File: src/rtl/instr_fetch_unit.sv
// Instruction fetch unit: owns the program counter, issues single-outstanding
// reads to instruction memory, buffers returned words in a small prefetch
// FIFO and presents the head entry to the control unit. Branches flush the
// FIFO and redirect the fetch stream. A request in flight when a branch hits
// is completed but its data is discarded (S_DROP).
// Optional perf counters (stall_cnt, flush_cnt): define IFU_PERF_CNT_EN.
module instr_fetch_unit #(
    parameter int                ADDR_W     = 16,
    parameter logic [ADDR_W-1:0] RESET_PC   = '0,
    parameter int                FIFO_DEPTH = 2
) (
    input  logic              clk,
    input  logic              rst,
    output logic              imem_req,
    output logic [ADDR_W-1:0] imem_addr,
    input  logic              imem_ack,
    input  logic [15:0]       imem_rdata,
    output logic [15:0]       instruction,
    output logic              inst_valid,
    output logic [ADDR_W-1:0] pc_out,
    input  logic              pc_inc,
    input  logic              branch_en,
    input  logic [9:0]        pc_offset,
    output logic [1:0]        fetch_state,
    output logic [15:0]       stall_cnt,
    output logic [15:0]       flush_cnt
);

    localparam int PTR_W = $clog2(FIFO_DEPTH);
    localparam int CNT_W = PTR_W + 1;

    typedef enum logic [1:0] {
        S_IDLE = 2'd0,
        S_REQ  = 2'd1,
        S_DROP = 2'd2
    } state_e;

    state_e            state_q, state_d;
    logic [ADDR_W-1:0] fetch_pc_q, fetch_pc_d;
    logic [ADDR_W-1:0] redirect_pc_q, redirect_pc_d;
    logic [PTR_W-1:0]  wr_ptr_q, wr_ptr_d;
    logic [PTR_W-1:0]  rd_ptr_q, rd_ptr_d;
    logic [CNT_W-1:0]  count_q, count_d;
    logic [15:0]       instr_q, instr_d;
    logic [ADDR_W-1:0] pc_out_q, pc_out_d;
    logic              valid_q, valid_d;

    logic [15:0]       fifo_instr_q [FIFO_DEPTH];
    logic [ADDR_W-1:0] fifo_pc_q    [FIFO_DEPTH];

    logic              push, pop, branch;
    logic [CNT_W-1:0]  count_after_pop, count_post;
    logic [PTR_W-1:0]  rd_ptr_pop;
    logic [ADDR_W-1:0] branch_target;

    // Handshake decode shared by the FIFO, head register and FSM.
    always_comb begin
        push            = (state_q == S_REQ) && imem_ack;
        pop             = pc_inc && valid_q;
        branch          = pop && branch_en;
        count_after_pop = count_q - CNT_W'(pop);
        count_post      = count_after_pop + CNT_W'(push);
        rd_ptr_pop      = rd_ptr_q + PTR_W'(pop);
        // Relative to the instruction after the branch; offset is in words.
        branch_target   = pc_out_q + ADDR_W'(2) + ADDR_W'($signed({pc_offset, 1'b0}));
    end

    // FIFO pointer/count update and next head-of-FIFO output values.
    always_comb begin
        // NOTE: every signal written here gets a default first, so no path can infer a latch.
        wr_ptr_d = wr_ptr_q;
        rd_ptr_d = rd_ptr_q;
        count_d  = count_q;
        instr_d  = instr_q;
        pc_out_d = pc_out_q;
        valid_d  = 1'b0;
        if (branch) begin
            // Flush everything, including a word arriving this very cycle.
            wr_ptr_d = '0;
            rd_ptr_d = '0;
            count_d  = '0;
        end else begin
            if (push) wr_ptr_d = wr_ptr_q + PTR_W'(1);
            rd_ptr_d = rd_ptr_pop;
            count_d  = count_post;
            if (count_after_pop != '0) begin
                instr_d  = fifo_instr_q[rd_ptr_pop];
                pc_out_d = fifo_pc_q[rd_ptr_pop];
                valid_d  = 1'b1;
            end else if (push) begin
                // FIFO empty after the pop: the arriving word becomes the head.
                instr_d  = imem_rdata;
                pc_out_d = fetch_pc_q;
                valid_d  = 1'b1;
            end
        end
    end

    // Fetch FSM: decides when to request and where the fetch PC goes next.
    always_comb begin
        state_d       = state_q;
        fetch_pc_d    = fetch_pc_q;
        redirect_pc_d = redirect_pc_q;
        unique case (state_q)
            S_IDLE: begin
                if (branch) begin
                    fetch_pc_d = branch_target;
                    state_d    = S_REQ;
                end else if (count_post < CNT_W'(FIFO_DEPTH)) begin
                    state_d = S_REQ;
                end
            end
            S_REQ: begin
                if (imem_ack) begin
                    if (branch) begin
                        fetch_pc_d = branch_target;
                        state_d    = S_REQ;
                    end else begin
                        fetch_pc_d = fetch_pc_q + ADDR_W'(2);
                        state_d    = (count_post < CNT_W'(FIFO_DEPTH)) ? S_REQ : S_IDLE;
                    end
                end else if (branch) begin
                    // Address must stay put until memory answers; park the target.
                    redirect_pc_d = branch_target;
                    state_d       = S_DROP;
                end
            end
            S_DROP: begin
                if (imem_ack) begin
                    fetch_pc_d = redirect_pc_q;
                    state_d    = S_REQ;
                end
            end
            default: state_d = S_IDLE;
        endcase
    end

    // State, PC, FIFO bookkeeping and head-output registers.
    always_ff @(posedge clk) begin
        // NOTE: non-blocking assignments so every register samples pre-edge values.
        if (rst) begin
            state_q       <= S_IDLE;
            fetch_pc_q    <= RESET_PC;
            redirect_pc_q <= RESET_PC;
            wr_ptr_q      <= '0;
            rd_ptr_q      <= '0;
            count_q       <= '0;
            instr_q       <= '0;
            pc_out_q      <= '0;
            valid_q       <= 1'b0;
        end else begin
            state_q       <= state_d;
            fetch_pc_q    <= fetch_pc_d;
            redirect_pc_q <= redirect_pc_d;
            wr_ptr_q      <= wr_ptr_d;
            rd_ptr_q      <= rd_ptr_d;
            count_q       <= count_d;
            instr_q       <= instr_d;
            pc_out_q      <= pc_out_d;
            valid_q       <= valid_d;
        end
    end

    // NOTE: FIFO storage has no reset; count and pointers alone define the live entries.
    // Prefetch FIFO storage write.
    always_ff @(posedge clk) begin
        if (push && !branch) begin
            fifo_instr_q[wr_ptr_q] <= imem_rdata;
            fifo_pc_q[wr_ptr_q]    <= fetch_pc_q;
        end
    end

`ifdef IFU_PERF_CNT_EN
    logic [15:0] stall_cnt_q, flush_cnt_q;

    // Saturating perf counters: cycles without a valid head, accepted branches.
    always_ff @(posedge clk) begin
        if (rst) begin
            stall_cnt_q <= '0;
            flush_cnt_q <= '0;
        end else begin
            if (!valid_q && (stall_cnt_q != 16'hFFFF)) stall_cnt_q <= stall_cnt_q + 16'd1;
            if (branch && (flush_cnt_q != 16'hFFFF))   flush_cnt_q <= flush_cnt_q + 16'd1;
        end
    end

    assign stall_cnt = stall_cnt_q;
    assign flush_cnt = flush_cnt_q;
`else
    assign stall_cnt = '0;
    assign flush_cnt = '0;
`endif

    assign imem_req    = (state_q == S_REQ) || (state_q == S_DROP);
    assign imem_addr   = fetch_pc_q;
    assign fetch_state = state_q;
    assign instruction = instr_q;
    assign pc_out      = pc_out_q;
    assign inst_valid  = valid_q;

endmodule

File: config.mk
export PLATFORM = ihp-sg13g2
export DESIGN_NAME = instr_fetch_unit
export DESIGN_NICKNAME = d
export VERILOG_FILES = /design/src/rtl/instr_fetch_unit.sv
export SDC_FILE = /design/constraint.sdc
export NUM_CORES = 1
export LEC_CHECK = 0
export BUFFER_PORTS_ARGS = -buffer_cell sg13g2_buf_2
export CAP_MARGIN = 20
export CORE_MARGIN = 22
export CORE_UTILIZATION = 30
export CTS_CLUSTER_SIZE = 8
export DETAILED_ROUTE_END_ITERATION = 10
export GPL_ROUTABILITY_DRIVEN = 0
export MAX_ROUTING_LAYER = Metal4
export SYNTH_ARGS = -nofsm -noshare
export SYNTH_HDL_FRONTEND = slang
export SYNTH_SLANG_ARGS = --single-unit
File: constraint.sdc
create_clock -name clk -period 4.15 [get_ports clk]
set_input_delay 0.415 -clock clk [delete_from_list [all_inputs] [get_ports clk]]
set_output_delay 0.415 -clock clk [all_outputs]
set_load 0.02 [all_outputs]
==> flow_summary.yaml, run 1 <==
clocking:
  path_clk_slew_ns: 0.03
  htreeDepth: 5
  ctsHoldBuffers: 0
  clk_latency_ns: 0.37
  cts_sinks: 135
  cts_buffer_depth: 3
  cts_resized: 0
  cts-root-buf: "buf_8"
  cts_tree: "done"
  cts_buffers: 49
  cts_setup_buffers: 0
pwr:
  powerDensity_nw_per_um2: 275
  seqPwrFrac: 0.481
  internal_power_mw: 3.66
  combinationalPowerShare: 0.173
  p_leak_nw: 1950
  p_sw_frac: 0.224
  p_sw_mw: 1.06
  ir_drop_mv: 5.77
  clkPwrFrac: 0.346
worst_setup_path:
  criticalPathCategory: "reg2reg"
  timing.rr.end: "imem_addr[15]"
  arrival_ns: 2.22
  cp_slowest_cell: "nand4_1"
  slowest_delay_ns: 0.32
  r2r_cells: 9
  path_cells: "and4_1 -> nand4_1 -> nor4_2 -> and3_2 -> nand2_2 -> xnor2_1 -> a221oi_1 -> nand2b_1 -> nand3_1"
  r2r_start: "imem_addr[4]"
  crit_required_ns: 4.39
  cp-end-kind: "flop"
  cp_max_fo: 7
  cp-start-kind: "flop"
  ff2ff_setup_slack_ns: 2.17
timing:
  rsz0062_at_grt: "false"
  setup-tns-final_ns: 0
  slew_headroom: 0.755
  clock_skew_ns: 0.00858
  setup_viol: 0
  hold_violations: 0
  min_period_over_period: 0.477
  period_minus_slack_ns: 1.98
  worst_pin_slew_ns: 0.614
  maxSlewViolCount: 0
  drv_fanout: 1
  timing.fmax_mhz: 505
  layout_setup_ws_ns: 2.17
drt:
  drt_pre_antenna_iters: 4
  avgViaCountPerCell: 5.79
  wl_um: 30800
  antenna_left: 0
  wire_per_inst_um: 27.3
  num_vias: 6518
  route.detailed.drc: 0
  dr.first_iter.drc_count: 344
logic_synthesis:
  yosys_warnings: 1
  syn_inst: 871
  synth.distinct_cells: 39
  ys_ff_latch: 135
  postSynthAreaPerCell_um2: 16.5
  ys_seq_area_frac: 0.461
  synth_area_um2: 14400
die:
  die_h_um: 263
  taps: 0
  io_pins: 115
  fp.dieW_um: 263
  die_area_um2: 69000
  start_util: 0.305
  std_cell_rows: 57
  core_area_um2: 47100
finish:
  num-nets-final: 1151
  final_area_um2: 17100
  filler_cell_count: 3033
  mostFrequentLayoutCells: "dfrbpq_1, tiehi, nor2_1, buf_2, buf_1"
  fin_util: 0.364
  drive_above_1_share: 0.132
  antennaDiodeCount: 0
  area_delta_synth_final_pct: 19.4
  final_cells: 1125
hold_path:
  hold_depth: 2
  hold_class: "in2reg"
  holdPathEnd: "fifo_instr_q[0][9]"
  min_from: "imem_rdata[9]"
place:
  dp_hpwl_um: 23900
  placed_cell_area_um2: 15600
  io_buffers: 82
  dp_cells: 1069
  place_ws_ns: 2.00
flow_run:
  maxCapViolCount: 0
global_route:
  grt_use_total: 0.0819
  antenna_found_initial: 0
  grt_pass1_vias: 6783
  grt_max_degree: 17
  grt-ovfl-total: 0
  grt_pass1_wl_um: 47500
outcome:
  failed_checks: "fanout limit"
  outcome: "finished with violations"
worst max-delay path, delay by kind of cell (launching register included):
family | cells | cell delay, ns
compound gates | 1 | 0.14
simple gates | 7 | 1.33
flops | 1 | 0.28
xor+xnor | 1 | 0.10
metal layers:
layer   wire length (µm)  up-vias  track usage
Metal1                 -     3433            -
Metal2             16700     2963        0.146
Metal3             13400      122       0.0955
Metal4               609        0            0
Metal5                 0        -            -
stage by stage:
| step | total power, mW | hold slack, ns |
|---|---|---|
| final | 4.72 | 0.255 |
| after global routing | 4.93 | 0.226 |
| after CTS | 4.75 | 0.228 |
| after detailed placement | 3.10 | 0.298 |
| after global placement | 3.09 | 0.290 |
| after floorplan | 2.89 | 0.273 |
cell families (layout without fill, tap and decap cells):
family,Yosys count,after routing,synth area share
multiplexers,69,69,0.0872
XOR/XNOR,33,33,0.0334
other,2,167,0.00101
buffers and inverters,144,233,0.0942
AO/OA/AOI/OAI,167,167,0.127
flip-flops,135,135,0.461
AND/OR/NAND/NOR,321,321,0.196
cell type report:
| cell class | count | area [µm²] | area share |
|---|---|---|---|
| inverter | 20 | 111 | 0.00646 |
| multi-input combinational | 590 | 6370 | 0.372 |
| sequential | 135 | 6610 | 0.386 |
| clock inverter | 7 | 38.1 | 0.00222 |
| clock buffer | 49 | 1500 | 0.0878 |
| tie | 167 | 1210 | 0.0707 |
| timing repair buffer | 157 | 1290 | 0.0752 |
synth_stat cells, drive strengths merged:
master	n	share of area
tielo	1	0.00051
nand3b	6	0.0053
nor2	104	0.053
or4	4	0.0040
tiehi	1	0.00051
nand3	22	0.014
o21ai	37	0.023
nand4	5	0.0038
or3	2	0.0018
nand2	41	0.021
buf	124	0.086
nor4	5	0.0061
and2	11	0.0070
a21o	3	0.0027
a221oi	49	0.050
xnor2	26	0.026
a22oi	10	0.0076
and4	2	0.0020
nor2b	42	0.027
xor2	7	0.0071
or2	6	0.0038
and3	10	0.0088
a21oi	68	0.044
nor3	51	0.032
inv	20	0.0077
nand2b	10	0.0063
dfrbpq	135	0.46
mux2	69	0.087
power by group through the flow:
stage / Sequential, mW / Clock (mW) / Combinational (mW)
floorplan: 2.27 / 0 / 0.615
global placement: 2.28 / 0 / 0.805
detailed placement: 2.29 / 0 / 0.817
CTS: 2.27 / 1.65 / 0.823
global route: 2.30 / 1.72 / 0.911
finish: 2.27 / 1.63 / 0.816
flip-flops by register name, summed over array words and instances, names as in the netlist:
register / count
imem_addr: 16
fetch_state: 2
fifo_pc_q: 32
fifo_instr_q: 32
count_q: 2
inst_valid: 1
wr_ptr_q: 1
rd_ptr_q: 1
instruction: 16
pc_out: 16
redirect_pc_q: 16
how the worst max path moves through the flow:
stage,startpoint,end,cells after the start
2_1_floorplan,pc_offset[3],imem_addr[14],12
3_3_place_gp,pc_offset[1],imem_addr[14],10
3_5_place_dp,pc_inc,instruction[3],11
4_1_cts,imem_addr[4],imem_addr[15],9
5_1_grt,imem_addr[4],imem_addr[15],9
6_report,imem_addr[4],imem_addr[15],9
No activity file was read; power rests on OpenSTA's default activity.
==> inputs of run 2 (changes only) <==
Clock period 4.15 ns to 1.7 ns, I/O delays scaled along.
==> flow_summary.yaml, run 2 (same netlist as run 1, synthesis figures left out) <==
outcome:
  outcome: "finished with violations"
  failed_checks: "fanout limit"
worst_setup_path:
  cp_max_fo: 5
  cp-start-kind: "flop"
  cp-end-kind: "flop"
  ff2ff_setup_slack_ns: 0.01
  crit_required_ns: 1.95
  cp_top_family: "compound AO/OA/AOI/OAI gates"
  arrival_ns: 1.94
  crit_top_cell: "a221oi_1"
  path_cells: "nand2_2 -> a221oi_1 -> o21ai_1 -> a21o_2 -> nand3_1 -> nand4_1 -> a221oi_1 -> mux2_1 -> a21o_1"
  worst-path-buf-inv: 0
  slowest_delay_ns: 0.24
  cp_slowest_cell: "a221oi_1"
  criticalPathCategory: "reg2reg"
finish:
  antennaDiodeCount: 0
  mostFrequentLayoutCells: "tiehi, dfrbpq_1, buf_1, buf_2, nor2_1"
  fin_util: 0.380
  reg_top3: "fifo_instr_q x32, fifo_pc_q x32"
  drive_above_1_share: 0.155
  area_delta_synth_final_pct: 24.5
  final_cells: 1196
  final_area_um2: 17900
  layout_commonest_cell: "tiehi"
  num-nets-final: 1221
place:
  dp_hpwl_um: 23800
  dp_cells: 1122
  io_buffers: 82
  placed_cell_area_um2: 16000
clocking:
  htreeDepth: 5
  cts_sinks: 135
  cts_buffers: 49
  cts_buffer_depth: 3
  cts_tree: "done"
  cts-root-buf: "buf_8"
  clk_latency_ns: 0.37
  path_clk_slew_ns: 0.03
flow_run:
  maxCapViolCount: 0
drt:
  wl_metal2_um: 16400
  drt_pre_antenna_iters: 4
  antenna_left: 0
  num_vias: 6659
  wire_per_inst_um: 25.8
  wl_metal4_um: 774
  wl_um: 30800
  route.detailed.drc: 0
  dr.first_iter.drc_count: 306
  avgViaCountPerCell: 5.57
  wl_metal3_um: 13700
timing:
  slew_headroom: 0.826
  timing.fmax_mhz: 593
  rsz0062_at_grt: "true"
  period_minus_slack_ns: 1.69
  drv_fanout: 1
  worst_pin_slew_ns: 0.436
  maxSlewViolCount: 0
  hold_violations: 0
  min_period_over_period: 0.992
  setup_viol: 0
  clock_skew_ns: 0.0118
die:
  die_h_um: 263
  core_area_um2: 47100
  std_cell_rows: 57
  io_pins: 115
  start_util: 0.305
  die_area_um2: 69000
  taps: 0
  fp.dieW_um: 263
global_route:
  antenna_found_initial: 0
  grt_pass1_wl_um: 47700
  grt_pass1_vias: 6913
  grt_use_total: 0.0823
  grt-ovfl-total: 0
  grt_max_degree: 17
pwr:
  power_mw: 11.7
  ir_drop_mv: 7.51
  powerDensity_nw_per_um2: 652
  p_leak_nw: 1920
hold_path:
  hold_class: "in2reg"
-- run 2: changes by cell type in the layout (fill, tap and decap cells not counted), sizes merged --
cell and change:
dlygate4sd3 +8, buf +63
-- run 2: what timing repair did --
action	in CTS	in global routing
endpoints found under the setup margin	6	18
resized for setup	1	16
pin swaps	6	17
endpoints found under the hold margin	12	0
setup buffers	1	8
hold buffers	8	0
gates cloned	0	0
-- run 2: per-layer routing --
metal	vias up	GRT usage	share of wire
Metal5	-	-	0
Metal4	0	0.000629	0.025
Metal3	119	0.0963	0.44
Metal2	2954	0.146	0.53
Metal1	3586	-	-
-- run 2: power by group --
group / switching (mW) / internal (mW)
clock network: 1.20 / 2.81
registers: 0.271 / 5.23
logic: 1.14 / 0.998
total: 2.61 / 9.04
-- run 2: layout make-up --
cell class / instances / area, µm²
inverters: 20 / 111
fillers: 2981 / 29200
clock buffers: 50 / 1510
clock inverters: 7 / 38.1
flip-flops and latches: 135 / 6620
repair buffers: 227 / 1960
multi-input cells: 590 / 6420
tie cells: 167 / 1210
-- run 2: path summary, 6_finish.rpt --
check | start | endpoint | cells past startpoint
max | pc_out[2] | imem_addr[14] | 9
min | imem_rdata[15] | fifo_instr_q[0][15] | 2
max reg2reg | pc_out[2] | imem_addr[14] | 9
min reg2reg | instruction[5] | instruction[5] | 2
-- run 2: metrics by stage --
step | hold slack, ns | setup WS [ns] | setup TNS, ns
2_1_floorplan | 0.273 | 0.00560 | 0
3_3_place_gp | 0.290 | -0.0657 | -0.141
3_5_place_dp | 0.295 | -0.117 | -0.459
4_1_cts | 0.00143 | 0.00246 | 0
5_1_grt | 0.000219 | -0.0689 | -0.332
6_report | 0.0185 | 0.0131 | 0
==> inputs of run 3 (changes only) <==
Settings changed: CORE_ASPECT_RATIO from default to 0.6.
==> flow_summary.yaml, run 3 (same netlist as run 1, synthesis figures left out) <==
outcome:
  outcome: "finished with violations"
  failed_checks: "fanout limit"
drt:
  drt_pre_antenna_iters: 4
  num_vias: 6609
  wl_um: 32100
  avgViaCountPerCell: 5.51
  antenna_left: 0
  dr.first_iter.drc_count: 292
  route.detailed.drc: 0
  wire_per_inst_um: 26.8
worst_setup_path:
  slowest_delay_ns: 0.23
  ff2ff_setup_slack_ns: 0.008
  r2r_cells: 10
  worstSetupEndpoint: "redirect_pc_q[11]"
  cp-start-kind: "flop"
  cp_max_fo: 5
  crit_top_cell: "o21ai_1"
  timing.rr.end: "redirect_pc_q[11]"
  crit_required_ns: 1.87
  criticalPathCategory: "reg2reg"
  cp_slowest_cell: "nor4_2"
  path_cells: "nand2_2 -> a221oi_1 -> o21ai_1 -> a21o_2 -> buf_2 -> and3_2 -> nor4_2 -> o21ai_1 -> and4_1 -> or3_1"
  r2r_start: "pc_out[2]"
  cp-startpoint: "pc_out[2]"
  arrival_ns: 1.86
  cp-end-kind: "flop"
finish:
  antennaDiodeCount: 0
  layout_commonest_cell: "tiehi"
  filler_cell_count: 2929
  reg_top3: "fifo_instr_q x32, fifo_pc_q x32"
  multi_input_area_um2: 6390
  num-nets-final: 1224
  final_area_um2: 18500
  regArea_um2: 6620
  area_delta_synth_final_pct: 29.0
  mostFrequentLayoutCells: "tiehi, dfrbpq_1, buf_1, nor2_1, buf_2"
  drive_above_1_share: 0.148
timing:
  maxSlewViolCount: 0
  hold_violations: 0
  setup-tns-final_ns: 0
  min_period_over_period: 0.995
  rsz0062_at_grt: "true"
  layout_setup_ws_ns: 0.00834
  drv_fanout: 1
  clock_skew_ns: 0.00600
  timing.fmax_mhz: 591
  slew_headroom: 0.877
  worst_pin_slew_ns: 0.310
  setup_viol: 0
  whs_ns: 0.0927
  period_minus_slack_ns: 1.69
clocking:
  htreeDepth: 5
  cts-root-buf: "buf_16"
  cts_buffer_depth: 3
  cts_tree: "done"
  cts_sinks: 135
  path_clk_slew_ns: 0.02
  clk_latency_ns: 0.29
  ctsHoldBuffers: 0
  cts_buffers: 49
die:
  taps: 0
  core_area_um2: 46900
  fp.dieW_um: 326
  std_cell_rows: 44
  die_area_um2: 69700
  io_pins: 115
  start_util: 0.306
  die_h_um: 213
global_route:
  grt_pass1_vias: 7002
  grt_pass1_wl_um: 48600
  grt-ovfl-total: 0
  antenna_found_initial: 0
  grt_use_total: 0.0840
  grt_max_degree: 17
pwr:
  power_mw: 13.3
  powerDensity_nw_per_um2: 718
  ir_drop_mv: 12.5
  p_leak_nw: 1890
place:
  io_buffers: 82
  dp_hpwl_um: 25600
  place_ws_ns: -0.143
  placed_cell_area_um2: 16200
hold_path:
  hold_class: "in2reg"
flow_run:
  maxCapViolCount: 0
run 3: cell types whose count changed in the layout (fill, tap and decap cells not counted), moves of 3 or more:
cell           previous run  this run
buf_8                    36         3
buf_2                   105        96
buf_1                   112       129
buf_4                     0         3
dlygate4sd3_1             8         0
buf_16                   16        49
run 3: power by group:
part / internal (mW) / total, mW / switching [mW]
sequential: 5.24 / 5.50 / 0.266
combinational: 0.997 / 2.18 / 1.18
clock: 4.19 / 5.61 / 1.42
total: 10.4 / 13.3 / 2.87
run 3: final cells by class:
class                   count  share of cell area
flip-flops and latches    135               0.358
multi-input cells         590               0.345
clock buffers              50               0.120
repair buffers            230               0.103
tie cells                 167              0.0655
inverters                  20             0.00598
clock inverters             7             0.00206
run 3: worst min-delay path by stage:
stage / from / to / cells past startpoint
after floorplan: redirect_pc_q[14] / redirect_pc_q[14] / 2
after global placement: redirect_pc_q[0] / redirect_pc_q[0] / 2
after detailed placement: redirect_pc_q[14] / redirect_pc_q[14] / 2
after CTS: imem_rdata[5] / fifo_instr_q[1][5] / 2
after global routing: imem_rdata[5] / fifo_instr_q[0][5] / 2
final: imem_rdata[5] / fifo_instr_q[1][5] / 2
run 3: per-layer routing:
| layer | up-vias | routed length (µm) | global-route usage |
|---|---|---|---|
| Metal1 | 3584 | - | - |
| Metal4 | 0 | 476 | 0.000625 |
| Metal5 | - | 0 | - |
| Metal3 | 92 | 15900 | 0.111 |
| Metal2 | 2933 | 15800 | 0.132 |
run 3: per-stage QoR:
stage,utilization,instances
4_1_cts,0.393,1195
3_5_place_dp,0.344,1134
2_1_floorplan,-,1036
3_3_place_gp,0.344,1134
5_1_grt,0.394,1199
6_report,0.394,1199
run 3: worst max-delay path, delay by kind of cell (launching register included):
family,cells,cell delay (ns)
compound gates,4,0.67
flops,1,0.19
buf+inv,1,0.09
simple gates,5,0.61
run 3: repair_timing:
action                                  in CTS  in global routing
endpoints found under the setup margin       8                 14
setup buffers                                4                  7
resized for setup                            2                  7
pin swaps                                    7                 24
